--- config.mk ---
export PLATFORM = asap7
export DESIGN_NAME = axi_dma_w_arb
export DESIGN_NICKNAME = d
export VERILOG_FILES = /design/src/rtl/axi_dma_w_arb_pkg.sv /design/src/rtl/rr_arbiter_comb.sv /design/src/rtl/axi_dma_w_arb.sv
export SDC_FILE = /design/constraint.sdc
export NUM_CORES = 1
export LEC_CHECK = 0
export CORE_AREA = 1 1 31.9 32.1
export CORNER = TC
export CTS_CLUSTER_DIAMETER = 10
export DETAILED_ROUTE_END_ITERATION = 6
export DIE_AREA = 0 0 32.9 33.1
export DONT_BUFFER_PORTS = 1
export PLACE_DENSITY = 0.3
export SYNTH_ARGS = -nofsm -noshare
export SYNTH_HDL_FRONTEND = slang
export SYNTH_SLANG_ARGS = --single-unit
export TNS_END_PERCENT = 10
--- constraint.sdc ---
# times in ps, capacitances in fF
create_clock -name clk -period 596 [get_ports clk]
set_clock_uncertainty 10 [all_clocks]
set_input_delay 29.8 -clock clk [delete_from_list [all_inputs] [get_ports clk]]
set_output_delay 29.8 -clock clk [all_outputs]
set_load 2 [all_outputs]
--- src/rtl/axi_dma_w_arb_pkg.sv ---
// Shared types and constants for the burst-granular AXI write-DMA arbiter.
package axi_dma_w_arb_pkg;

   typedef enum logic {
      ARB_IDLE  = 1'b0,
      ARB_BURST = 1'b1
   } arb_state_e;

   localparam int unsigned BURST_LEN_DEF = 16;

   // Counter must hold 0..BURST_LEN-1 with one spare bit of headroom.
   function automatic int unsigned burst_cnt_w(input int unsigned burst_len);
      return $clog2(burst_len) + 1;
   endfunction

endpackage

--- src/rtl/rr_arbiter_comb.sv ---
// Combinational requester select: round-robin from ptr, or fixed lowest-index
// priority when AXI_DMA_W_ARB_PRIO_EN is defined.
module rr_arbiter_comb
   import axi_dma_w_arb_pkg::*;
#(
   parameter int unsigned N_REQ = 2,
   parameter int unsigned PTR_W = 1
) (
   input  logic [N_REQ-1:0] req,
   input  logic [PTR_W-1:0] ptr,
   output logic [N_REQ-1:0] win_onehot_c,
   output logic [PTR_W-1:0] win_idx_c
);

`ifdef AXI_DMA_W_ARB_PRIO_EN
   logic unused_ptr;
   assign unused_ptr = ^ptr;
`endif

   // Scan in descending search order so the first candidate is written last.
   always_comb begin
      win_onehot_c = '0;
      win_idx_c    = '0;
`ifdef AXI_DMA_W_ARB_PRIO_EN
      for (int i = int'(N_REQ) - 1; i >= 0; i--) begin
         if (|(req & (N_REQ'(1) << i))) begin
            win_onehot_c = N_REQ'(1) << i;
            win_idx_c    = PTR_W'(i);
         end
      end
`else
      for (int k = int'(N_REQ) - 1; k >= 0; k--) begin
         if (|(req & (N_REQ'(1) << ((int'(ptr) + k) % int'(N_REQ))))) begin
            win_onehot_c = N_REQ'(1) << ((int'(ptr) + k) % int'(N_REQ));
            win_idx_c    = PTR_W'((int'(ptr) + k) % int'(N_REQ));
         end
      end
`endif
   end

endmodule

--- src/rtl/axi_dma_w_arb.sv ---
// Shares one AXI write-DMA databus among N_REQ requesters, one BURST_LEN burst
// per grant. Define AXI_DMA_W_ARB_PRIO_EN for fixed lowest-index priority.
module axi_dma_w_arb
   import axi_dma_w_arb_pkg::*;
#(
   parameter int unsigned N_REQ     = 2,
   parameter int unsigned ADDR_W    = 30,
   parameter int unsigned DATA_W    = 256,
   parameter int unsigned BURST_LEN = BURST_LEN_DEF
) (
   input  logic                        clk,
   input  logic                        rst,
   input  logic [N_REQ-1:0]            req_valid,
   input  logic [N_REQ*ADDR_W-1:0]     req_addr,
   input  logic [N_REQ*DATA_W-1:0]     req_wdata,
   input  logic [N_REQ*DATA_W/8-1:0]   req_wstrb,
   output logic [N_REQ-1:0]            req_ready,
   output logic                        dma_valid,
   output logic [ADDR_W-1:0]           dma_addr,
   output logic [DATA_W-1:0]           dma_wdata,
   output logic [DATA_W/8-1:0]         dma_wstrb,
   input  logic                        dma_ready,
   output logic [N_REQ-1:0]            grant,
   output logic                        busy
);

   localparam int unsigned STRB_W = DATA_W / 8;
   localparam int unsigned PTR_W  = (N_REQ > 1) ? $clog2(N_REQ) : 1;
   localparam int unsigned CNT_W  = burst_cnt_w(BURST_LEN);

   arb_state_e        state_q, state_d;
   logic [N_REQ-1:0]  grant_q, grant_d;
   logic              busy_q, busy_d;
   logic [ADDR_W-1:0] addr_q, addr_d;
   logic [CNT_W-1:0]  cnt_q, cnt_d;
   logic [PTR_W-1:0]  ptr_q, ptr_d;
   logic [PTR_W-1:0]  win_idx_q, win_idx_d;

   logic [N_REQ-1:0]  arb_onehot_c;
   logic [PTR_W-1:0]  arb_idx_c;
   logic [ADDR_W-1:0] arb_addr_c;
   logic              last_beat_c;

   rr_arbiter_comb #(
      .N_REQ (N_REQ),
      .PTR_W (PTR_W)
   ) u_arb (
      .req          (req_valid),
      .ptr          (ptr_q),
      .win_onehot_c (arb_onehot_c),
      .win_idx_c    (arb_idx_c)
   );

   assign arb_addr_c  = ADDR_W'(req_addr >> (32'(arb_idx_c) * ADDR_W));
   assign last_beat_c = dma_ready && (cnt_q == CNT_W'(BURST_LEN - 1));

   always_ff @(posedge clk or posedge rst) begin
      if (rst) begin
         state_q   <= ARB_IDLE;
         grant_q   <= '0;
         busy_q    <= 1'b0;
         addr_q    <= '0;
         cnt_q     <= '0;
         ptr_q     <= '0;
         win_idx_q <= '0;
      end else begin
         state_q   <= state_d;
         grant_q   <= grant_d;
         busy_q    <= busy_d;
         addr_q    <= addr_d;
         cnt_q     <= cnt_d;
         ptr_q     <= ptr_d;
         win_idx_q <= win_idx_d;
      end
   end

   // Grant is taken only from IDLE, so a burst always ends with one idle cycle.
   always_comb begin
      state_d   = state_q;
      grant_d   = grant_q;
      busy_d    = busy_q;
      addr_d    = addr_q;
      cnt_d     = cnt_q;
      ptr_d     = ptr_q;
      win_idx_d = win_idx_q;
      case (state_q)
         ARB_IDLE: begin
            if (|req_valid) begin
               state_d   = ARB_BURST;
               grant_d   = arb_onehot_c;
               busy_d    = 1'b1;
               addr_d    = arb_addr_c;
               cnt_d     = '0;
               win_idx_d = arb_idx_c;
            end
         end
         ARB_BURST: begin
            if (last_beat_c) begin
               state_d = ARB_IDLE;
               grant_d = '0;
               busy_d  = 1'b0;
               cnt_d   = '0;
`ifdef AXI_DMA_W_ARB_PRIO_EN
               ptr_d   = '0;
`else
               ptr_d   = (win_idx_q == PTR_W'(N_REQ - 1)) ? '0 : win_idx_q + PTR_W'(1);
`endif
            end else if (dma_ready) begin
               cnt_d = cnt_q + CNT_W'(1);
            end
         end
      endcase
   end

   // grant_q is zero in IDLE, which also masks dma_ready there.
   assign req_ready = grant_q & {N_REQ{dma_ready}};
   assign dma_valid = |(req_valid & grant_q);
   assign dma_addr  = addr_q;
   assign dma_wdata = DATA_W'(req_wdata >> (32'(win_idx_q) * DATA_W));
   assign dma_wstrb = STRB_W'(req_wstrb >> (32'(win_idx_q) * STRB_W));
   assign grant     = grant_q;
   assign busy      = busy_q;

endmodule

--- asap7_excerpts/config.mk ---
# Excerpt of asap7/config.mk
# A value set with ?= is a default, which the design's own settings replace.
export DONT_USE_CELLS          = *x1p*_ASAP7* *xp*_ASAP7*
export DONT_USE_CELLS          += SDF* ICG*
export IO_PLACER_H             ?= M4
export IO_PLACER_V             ?= M5
export PLACE_DENSITY ?= 0.60
export MIN_ROUTING_LAYER       ?= M2
export MIN_CLK_ROUTING_LAYER   ?= M4
export MAX_ROUTING_LAYER       ?= M7
--- asap7_excerpts/tech.lef ---
# Excerpt of asap7/lef/asap7_tech_1x_201209.lef
LAYER M2
  TYPE ROUTING ;
  DIRECTION HORIZONTAL ;
  WIDTH 0.018 ;
  PITCH 0.045 0.036 ;
END M2
LAYER M3
  TYPE ROUTING ;
  DIRECTION VERTICAL ;
  PITCH 0.036 ;
  WIDTH 0.018 ;
END M3
LAYER M4
  TYPE ROUTING ;
  DIRECTION HORIZONTAL ;
  PITCH 0.048 ;
  WIDTH 0.024 ;
END M4
LAYER M5
  TYPE ROUTING ;
  DIRECTION VERTICAL ;
  PITCH 0.048 ;
  WIDTH 0.024 ;
END M5
LAYER M6
  TYPE ROUTING ;
  DIRECTION HORIZONTAL ;
  PITCH 0.064 ;
  WIDTH 0.032 ;
END M6
LAYER M7
  TYPE ROUTING ;
  DIRECTION VERTICAL ;
  PITCH 0.064 ;
  WIDTH 0.032 ;
  TYPE ROUTING ;
  DIRECTION VERTICAL ;
END M7
# Excerpt of asap7/lef/asap7sc7p5t_28_R_1x_220121a.lef
SITE asap7sc7p5t
  CLASS CORE ;
  SIZE 0.054 BY 0.270 ;
END asap7sc7p5t
--- asap7_excerpts/setRC.tcl ---
# Excerpt of asap7/setRC.tcl
# kohm/um and fF/um, for estimates until the routed wires are extracted.
set_layer_rc -layer M2 -resistance 4.62311E-02 -capacitance 1.84542E-01
set_layer_rc -layer M3 -resistance 3.63251E-02 -capacitance 1.53955E-01
set_layer_rc -layer M4 -resistance 2.03083E-02 -capacitance 1.89434E-01
set_layer_rc -layer M5 -resistance 1.93005E-02 -capacitance 1.71593E-01
set_layer_rc -layer M6 -resistance 1.18619E-02 -capacitance 1.76146E-01
set_layer_rc -layer M7 -resistance 1.25311E-02 -capacitance 1.47030E-01
set_wire_rc -signal -resistance 3.23151E-02 -capacitance 1.73323E-01
set_wire_rc -clock -resistance 5.13971E-02 -capacitance 1.44549E-01
--- asap7_excerpts/cells.lib ---
/* Parts of the Liberty data used for synthesis and timing (excerpt, values as in the source). It
   holds, for a selection of cell families, the type with the most instances after synthesis. Some
   cells of the worst setup path after layout are included. Delay tables are given for some arcs of
   that path, cut to the rows and columns near its slews and loads. Of an arc's conditions, only
   those that set its delay on the path are kept. The other tables are samples, cut to their first
   index points. All files have the units and conditions of the first. Other cells, attributes and
   tables are omitted. */
/* asap7/lib/NLDM/asap7sc7p5t_AO_RVT_TT_nldm_211120.lib.gz */
library (asap7sc7p5t_AO_RVT_TT_nldm_211120) {
  delay_model : table_lookup;
  capacitive_load_unit (1,ff);
  leakage_power_unit : "1pW";
  time_unit : "1ps";
  voltage_unit : "1V";
  input_threshold_pct_fall : 50;
  input_threshold_pct_rise : 50;
  nom_temperature : 25;
  nom_voltage : 0.7;
  output_threshold_pct_fall : 50;
  output_threshold_pct_rise : 50;
  slew_lower_threshold_pct_fall : 10;
  slew_lower_threshold_pct_rise : 10;
  slew_upper_threshold_pct_fall : 90;
  slew_upper_threshold_pct_rise : 90;
  operating_conditions (PVT_0P7V_25C) {
    process : 1;
    temperature : 25;
    voltage : 0.7;
  }
  lu_table_template (delay_template_7x7_x1) {
    variable_1 : input_net_transition;
    variable_2 : total_output_net_capacitance;
  }
  power_lut_template (power_template_7x7_x1) {
    variable_1 : input_transition_time;
    variable_2 : total_output_net_capacitance;
  }
  cell (AO21x1_ASAP7_75t_R) {
    area : 0.08748;
    leakage_power () {
      value : 121.333;
    }
    pin (Y) {
      direction : output;
      function : "(A1 * A2) + (B)";
      timing () {
        related_pin : "B";
        timing_sense : positive_unate;
        timing_type : combinational;
        when : "(!A1 * A2)";
        cell_fall (delay_template_7x7_x1) {
          index_1 ("10, 20");
          index_2 ("1.44, 2.88, 5.76");
          values ( \
            "25.1099, 30.3734, 40.0511", \
            "27.6486, 32.9208, 42.6057" \
          );
        }
      }
      internal_power () {
        related_pin : "B";
        when : "(!A1 * !A2)";
        rise_power (power_template_7x7_x1) {
          index_1 ("5, 10, 20");
          index_2 ("0.72, 1.44, 2.88");
          values ( \
            "0.101072, 0.105126, 0.108445", \
            "0.096912, 0.100737, 0.104178", \
            "0.092836, 0.0960597, 0.100402" \
          );
        }
      }
    }
    pin (A1) {
      direction : input;
      capacitance : 0.556025;
    }
    pin (A2) {
      direction : input;
      capacitance : 0.57002;
    }
    pin (B) {
      direction : input;
      capacitance : 0.570737;
    }
  }
}
/* asap7/lib/NLDM/asap7sc7p5t_INVBUF_RVT_TT_nldm_220122.lib.gz */
library (asap7sc7p5t_INVBUF_RVT_TT_nldm_211120) {
  lu_table_template (delay_template_7x7_x1) {
    variable_1 : input_net_transition;
    variable_2 : total_output_net_capacitance;
  }
  cell (BUFx10_ASAP7_75t_R) {
    area : 0.20412;
    pin (Y) {
      direction : output;
      function : "A";
      timing () {
        related_pin : "A";
        timing_sense : positive_unate;
        timing_type : combinational;
        cell_fall (delay_template_7x7_x1) {
          index_1 ("40, 80");
          index_2 ("5.76, 11.52");
          values ( \
            "34.1834, 37.1681", \
            "44.8089, 48.0645" \
          );
        }
      }
    }
    pin (A) {
      direction : input;
      capacitance : 1.20694;
    }
  }
  cell (BUFx2_ASAP7_75t_R) {
    area : 0.0729;
    leakage_power () {
      value : 136.426;
    }
    pin (Y) {
      direction : output;
      function : "A";
    }
    pin (A) {
      direction : input;
      capacitance : 0.534279;
    }
  }
  cell (INVx1_ASAP7_75t_R) {
    area : 0.04374;
    leakage_power () {
      value : 51.1588;
    }
    pin (Y) {
      direction : output;
      function : "!A";
    }
    pin (A) {
      direction : input;
      capacitance : 0.619928;
    }
  }
}
/* asap7/lib/NLDM/asap7sc7p5t_SEQ_RVT_TT_nldm_220123.lib */
library (asap7sc7p5t_SEQ_RVT_TT_nldm_220123) {
  lu_table_template (delay_template_7x7) {
    variable_1 : input_net_transition;
    variable_2 : total_output_net_capacitance;
  }
  cell (DFFASRHQNx1_ASAP7_75t_R) {
    area : 0.37908;
    pin (QN) {
      direction : output;
      function : "IQN";
      timing () {
        related_pin : "CLK";
        timing_sense : non_unate;
        timing_type : rising_edge;
        cell_fall (delay_template_7x7) {
          index_1 ("10, 20, 40");
          index_2 ("5.76, 11.52");
          values ( \
            "82.3745, 103.994", \
            "85.7377, 107.359", \
            "91.4094, 113.046" \
          );
        }
      }
    }
    pin (CLK) {
      direction : input;
      capacitance : 0.462899;
    }
    pin (D) {
      direction : input;
      capacitance : 0.561679;
    }
    pin (RESETN) {
      direction : input;
      capacitance : 0.73979;
    }
    pin (SETN) {
      direction : input;
      capacitance : 1.07945;
    }
    ff (IQN,IQNN) {
      clear : "!SETN";
      clocked_on : "CLK";
      next_state : "!D";
      preset : "!RESETN";
    }
  }
}
/* asap7/lib/NLDM/asap7sc7p5t_SIMPLE_RVT_TT_nldm_211120.lib.gz */
library (asap7sc7p5t_SIMPLE_RVT_TT_nldm_211120) {
  lu_table_template (delay_template_7x7_x1) {
    variable_1 : input_net_transition;
    variable_2 : total_output_net_capacitance;
  }
  power_lut_template (power_template_7x7_x1) {
    variable_1 : input_transition_time;
    variable_2 : total_output_net_capacitance;
  }
  cell (AND2x2_ASAP7_75t_R) {
    area : 0.08748;
    leakage_power () {
      value : 149.786;
    }
    pin (Y) {
      direction : output;
      function : "(A * B)";
      timing () {
        related_pin : "A";
        timing_sense : positive_unate;
        timing_type : combinational;
        cell_fall (delay_template_7x7_x1) {
          index_1 ("160, 320");
          index_2 ("1.44, 2.88, 5.76");
          values ( \
            "56.0245, 59.8294, 65.762", \
            "75.3548, 79.7091, 86.2756" \
          );
        }
      }
      internal_power () {
        related_pin : "B";
        rise_power (power_template_7x7_x1) {
          index_1 ("5, 10");
          index_2 ("1.44, 2.88");
          values ( \
            "0.175097, 0.183024", \
            "0.171715, 0.179555" \
          );
        }
      }
    }
    pin (A) {
      direction : input;
      capacitance : 0.483326;
    }
    pin (B) {
      direction : input;
      capacitance : 0.526322;
    }
  }
}
; ---- After elaboration in Yosys (flattened, before gate mapping)
; Index checks and enable logic that the tools add are counted.
[classes]
addsub = 3
multipliers = 1
n_eq_ne = 4
n_shift = 5
muxes = 18
bitwise_logic = 6
reduce_logical = 9
[op_table]
columns = operator, n
row1 = $shr A512 B9 Y256, 1
row2 = $shr A64 B6 Y32, 1
row3 = $shr A60 B6 Y30, 1
row4 = $shl A1 B32 Y2 const A, 1
row5 = $mux W5, 3
row6 = $pmux W5 S2, 1
row7 = $and A2 B2 Y2, 4
row8 = $mux W2, 4
row9 = $reduce_and A2 Y1, 4
row10 = $reduce_or A2 Y1, 4
row11 = $mux W1, 7
row12 = $add A5 B1 Y5 const B, 1
row13 = $eq A5 B4 Y1 const B, 1
row14 = $mul A1 B4 Y5 const B, 1
row15 = $pmux W1 S2, 2
row16 = $pmux W2 S2, 1
row17 = $ne A3 B2 Y1 const B, 1
row18 = $add A1 B1 Y1 const B, 2
row19 = $ne A2 B1 Y1 const B, 1
row20 = $ne A2 B2 Y1 const B, 1
row21 = $shl A1 B1 Y2 const A, 1
row22 = $and A1 B1 Y1 const A, 1
row23 = $logic_and A1 B1 Y1, 1
row24 = $not A1 Y1, 1
[totals]
reg_bits = 41
input_bits = 641
out_inout_bits = 324
word_cells = 53

; ---- Longest topological paths before layout
[logic_depth]
word_depth = 9
ltp_mapped = 6
depth_no_buf = 3

; ---- Modules after synthesis
; A second synthesis with hierarchy kept.
[unflattened]
cells_unflattened = 897
area_unflattened_um2 = 88.515
[by_module_without_submodules]
columns = mod, n_inst, cells_per_inst, area_each_um2, seq_area_each_um2
row1 = axi_dma_w_arb, 1, 893, 88.165, 15.542
row2 = rr_arbiter_comb, 1, 4, 0.350, 0.000

; ---- Least setup slack after synthesis
; No wires, ideal clock.
[synth_path]
path_type = flip-flop to output port
startpoint = register win_idx_q
endpoint = output port dma_wdata[100]
arrival_ps = 185.8
t_required_ps = 556.2
setup_slack_ps = 370.4
stages_incl_launch_ff = 6
n_path_buf = 3
cell_sequence = DFFASRHQNx1 BUFx6f BUFx3 BUFx3 AND2x2 AO21x1
[synth_between]
elab_chain_len = 1
[synth_rtl]
columns = element, line
row1 = start: declaration, axi_dma_w_arb.sv:37  ; logic [PTR_W-1:0] win_idx_q, win_idx_d;
row2 = start signal: assignment, axi_dma_w_arb.sv:73  ; win_idx_q <= win_idx_d;
row3 = $shr A512 B9 Y256, axi_dma_w_arb.sv:119  ; assign dma_wdata = DATA_W'(req_wdata >> (32'(win_idx_q) * DATA_W));
row4 = end: declaration, axi_dma_w_arb.sv:20  ; output logic [DATA_W-1:0] dma_wdata,
; No other way between the ends.

; ---- Worst setup path in the final report
[layout_path]
startpoint = register win_idx_q
endpoint = output port dma_wstrb[22]
[layout_between]
elab_chain_len = 1
[layout_rtl]
columns = element, line
row1 = $shr A64 B6 Y32, axi_dma_w_arb.sv:120  ; assign dma_wstrb = STRB_W'(req_wstrb >> (32'(win_idx_q) * STRB_W));
row2 = end: declaration, axi_dma_w_arb.sv:21  ; output logic [DATA_W/8-1:0] dma_wstrb,
; No other way between the ends.

; ---- The excerpt's cells in the synthesized netlist
[synth_cells_by_type]
columns = cell_type, n, area_um2
row1 = AO21x1, 323, 28.256
row2 = AND2x2, 322, 28.169
row3 = BUFx2, 53, 3.864
row4 = INVx1, 42, 1.837
row5 = DFFASRHQNx1, 41, 15.542
row6 = other types (20), 125, 13.968
row7 = all cells, 906, 91.635

; ---- Cell delays on the worst setup path of the routed design
; Extracted parasitics: loads include the wires, and delays are computed at the effective capacitance, not at the whole load.
[layout_launch]
path_type = flip-flop to output port
launch_clk_at_ps = 50.3
[layout_path_arcs]
columns = cell_type, pins, edges, wire_delay_in_ps, input_slew_ps, output_load_fF, arc_delay_ps, out_arrival_ps
row1 = DFFASRHQNx1, CLK to QN, rise to fall, 0.0, 18.0, 7.13, 90.1, 140.4
row2 = BUFx10, A to Y, fall to fall, 0.2, 67.2, 10.44, 42.5, 183.1
row3 = BUFx24, A to Y, fall to fall, 4.6, 23.3, 69.98, 33.1, 220.8
row4 = AND2x2, A to Y, fall to fall, 68.7, 216.4, 0.66, 60.7, 350.1
row5 = AO21x1, B to Y, fall to fall, 0.1, 14.4, 5.75, 40.4, 390.6
[layout_path_end]
arrival_ps = 392.1
t_required_ps = 556.2
setup_slack_ps = 164.1

==> impl_metrics.toml <==
[outcome]
outcome = "completed"

[sta]
drv_slew = 0
period_share_pct = 72.46
hold_viol = 0
setup_viol = 0
layout_min_cycle_time_ps = 431.9
fmax_mhz = 2315
max-slew-margin-rel_pct = 19.21
rsz0062_at_grt = "no"
tightest_slew_ps = 258.5
layout_setup_ws_ps = 164.1
hold_ws_ps = 3.895
setup_tns_ps = 0

[worst_setup_path]
cp_max_fo = 116
end_kind = "primary output"
r2r-start = "ptr_q"
cp_data_arrival_time_ps = 392
r2r_slack_ps = 295
worstSetupPathType = "reg2out"
worstPathRequired_ps = 556
cp-start-kind = "flop"
r2r_end = "dma_addr[15]"
r2r_cells = 3

[place]
gp_congestion = 0.6339
numPortBuffers = 0
pre_cts_ws_ps = 246.2
dp_hpwl_um = 7564

[pwr]
intPower_mw = 0.5977
clkPwrFrac_pct = 5.6
p_seq_share_pct = 12.7
sw_frac_of_total_pct = 52.70
vdd_drop_max_mv = 2.418
powerDensity_mw_per_mm2 = 12620
power_leakage_nw = 73.08
p_sw_mw = 0.6660
pwr-share-comb_pct = 81.6

[die]
row_count = 114
dieWidth_um = 32.90
die_h_um = 33.10
io-pin-count = 965
die_area_mm2 = 0.001089
start_util_pct = 9.655
core_area_um2 = 949.1

[finish]
insertedDiodeCount = 0
drive_above_1_share_pct = 48.63
layout_commonest_cell = "AO21x1"
area_growth_pct = 9.261
final_nets = 1553
layout_common_cells = "AO21x1, AND2x2, INVx1"

[global_route]
grt_pass1_vias = 8868
grt_overflow = 0
grtUsageTotal_pct = 8.535
grt_max_degree = 129
grt_pass1_wl_um = 9874

[synthesis]
synth_cell_type_count = 25
synthArstFlopShare_pct = 100.0
synth_warnings = 1
syn_inst = 906
synth_compound_area_share_pct = 40.57
seq_area_frac_synth_pct = 16.96
syn_avg_cell_area_um2 = 0.1011
yosys.area_share.simple_pct = 32.74
ys_seq_elements = 41
synth_xor_area_share_pct = 0
synth_area_um2 = 91.64
synth_ff_type = "DFFASRHQNx1"
synth_comb_area_leader = "compound AO/OA/AOI/OAI gates"
synthAdderAreaFrac_pct = 0

[route]
viasPerCell = 7.845
drc_errors = 0
dr.pass1.iters = 3
drt_iter0_markers = 192
vias = 9406
wl_per_cell_um = 6.899
finalWirelength_um = 8272
ant_nets = 0

[cts]
cts-hold-fix-buffers = 34
cts_num_sinks = 41
cts_tree = "done"
root_buffer = "BUFx8"
numCtsBuffers = 5
post-cts-setup-buffers = 0
clock_path_buffers = 2
cts_resized = 0
clkSlewWorstSetupHoldPaths_ps = 18
cts.htree.levels = 2
insertion_delay_ps = 50

[min_path]
worstHoldPathCells = 2
hold_class = "in2reg"
hold_end = "grant[0]"
hold_start = "req_valid[0]"

[run]
cap_violations = 0
## final cells by class
| type | count | area [µm²] |
|---|---|---|
| Fill cell | 3739 | 849.0 |
| Multi-Input combinational cell | 736 | 67.18 |
| Sequential cell | 41 | 15.54 |
| Tap cell | 286 | 8.340 |
| Timing Repair Buffer | 44 | 3.995 |
| Inverter | 43 | 1.983 |
| Tie cell | 41 | 1.793 |
| Clock buffer | 6 | 1.079 |
| Clock inverter | 2 | 0.2041 |
## cell usage after synthesis, types with 2 or more instances
cell type / count / area (µm²)
OA21x2: 34 / 3.470
OA211x2: 3 / 0.3499
OR3x1: 2 / 0.1750
AND3x1: 3 / 0.2624
BUFx3: 27 / 2.362
DFFASRHQNx1: 41 / 15.54
BUFx2: 53 / 3.864
AND5x1: 2 / 0.2333
BUFx6f: 5 / 0.7290
OR4x1: 2 / 0.2041
AND4x1: 2 / 0.2041
OA22x2: 30 / 4.374
INVx1: 42 / 1.837
NAND2x1: 2 / 0.1750
AO21x1: 323 / 28.26
OR5x1: 2 / 0.2333
AO22x1: 2 / 0.2624
AND2x2: 322 / 28.17
NOR2x1: 3 / 0.2624
## sequential cells by signal (all words and copies together), names as in the netlist
signal	count
dma_addr	30
cnt_q	5
grant	2
win_idx_q	1
state_q	1
busy	1
ptr_q	1
## critical path, cell delays in order (launching register included)
cell and delay [ps]:
DFFASRHQNx1 90, BUFx10 42, BUFx24 33, AND2x2 61
AO21x1 40
## power by group through the flow
stage / registers, mW / logic (mW) / clock network, mW
2_1_floorplan: 0.157 / 0.908 / 0
3_3_place_gp: 0.164 / 1.04 / 0
3_5_place_dp: 0.163 / 1.04 / 0
4_1_cts: 0.161 / 1.04 / 0.0736
5_1_grt: 0.163 / 1.09 / 0.0758
6_report: 0.161 / 1.03 / 0.0713
## stage by stage
stage,cells,area (µm²),utilization (%),total power [mW]
2_1_floorplan,946,93.38,-,1.065
3_3_place_gp,1156,95.92,10.11,1.200
3_5_place_dp,1156,95.92,10.11,1.201
4_1_cts,1198,99.68,10.50,1.279
5_1_grt,1199,100.1,10.55,1.329
6_report,1199,100.1,10.55,1.264
## routing by layer
| metal | vias to the layer above | global-route usage, % | wire, µm |
|---|---|---|---|
| M1 | 3017 | - | - |
| M6 | 0 | 0.02850 | 7 |
| M5 | 10 | 8.507 | 1379 |
| M4 | 490 | 12.52 | 2337 |
| M2 | 4543 | 12.13 | 2098 |
| M7 | - | 0 | 0 |
| M3 | 1346 | 11.07 | 2448 |
## worst max path at each step
stage | end | slack, ps | from
6_report | dma_wstrb[22] | 164 | win_idx_q
5_1_grt | dma_wdata[68] | 170 | win_idx_q
4_1_cts | dma_wdata[113] | 187 | win_idx_q
3_5_place_dp | dma_wdata[113] | 246 | win_idx_q
3_3_place_gp | dma_wdata[46] | 256 | win_idx_q
2_1_floorplan | dma_wdata[100] | 370 | win_idx_q
## cells by family after synthesis
group	Yosys count
and+or+nand+nor	341
DFF	41
AOI/OAI and AO/OA	395
other	1
buffers and inverters	128
Note: power is estimated with default switching activity, not from simulation.
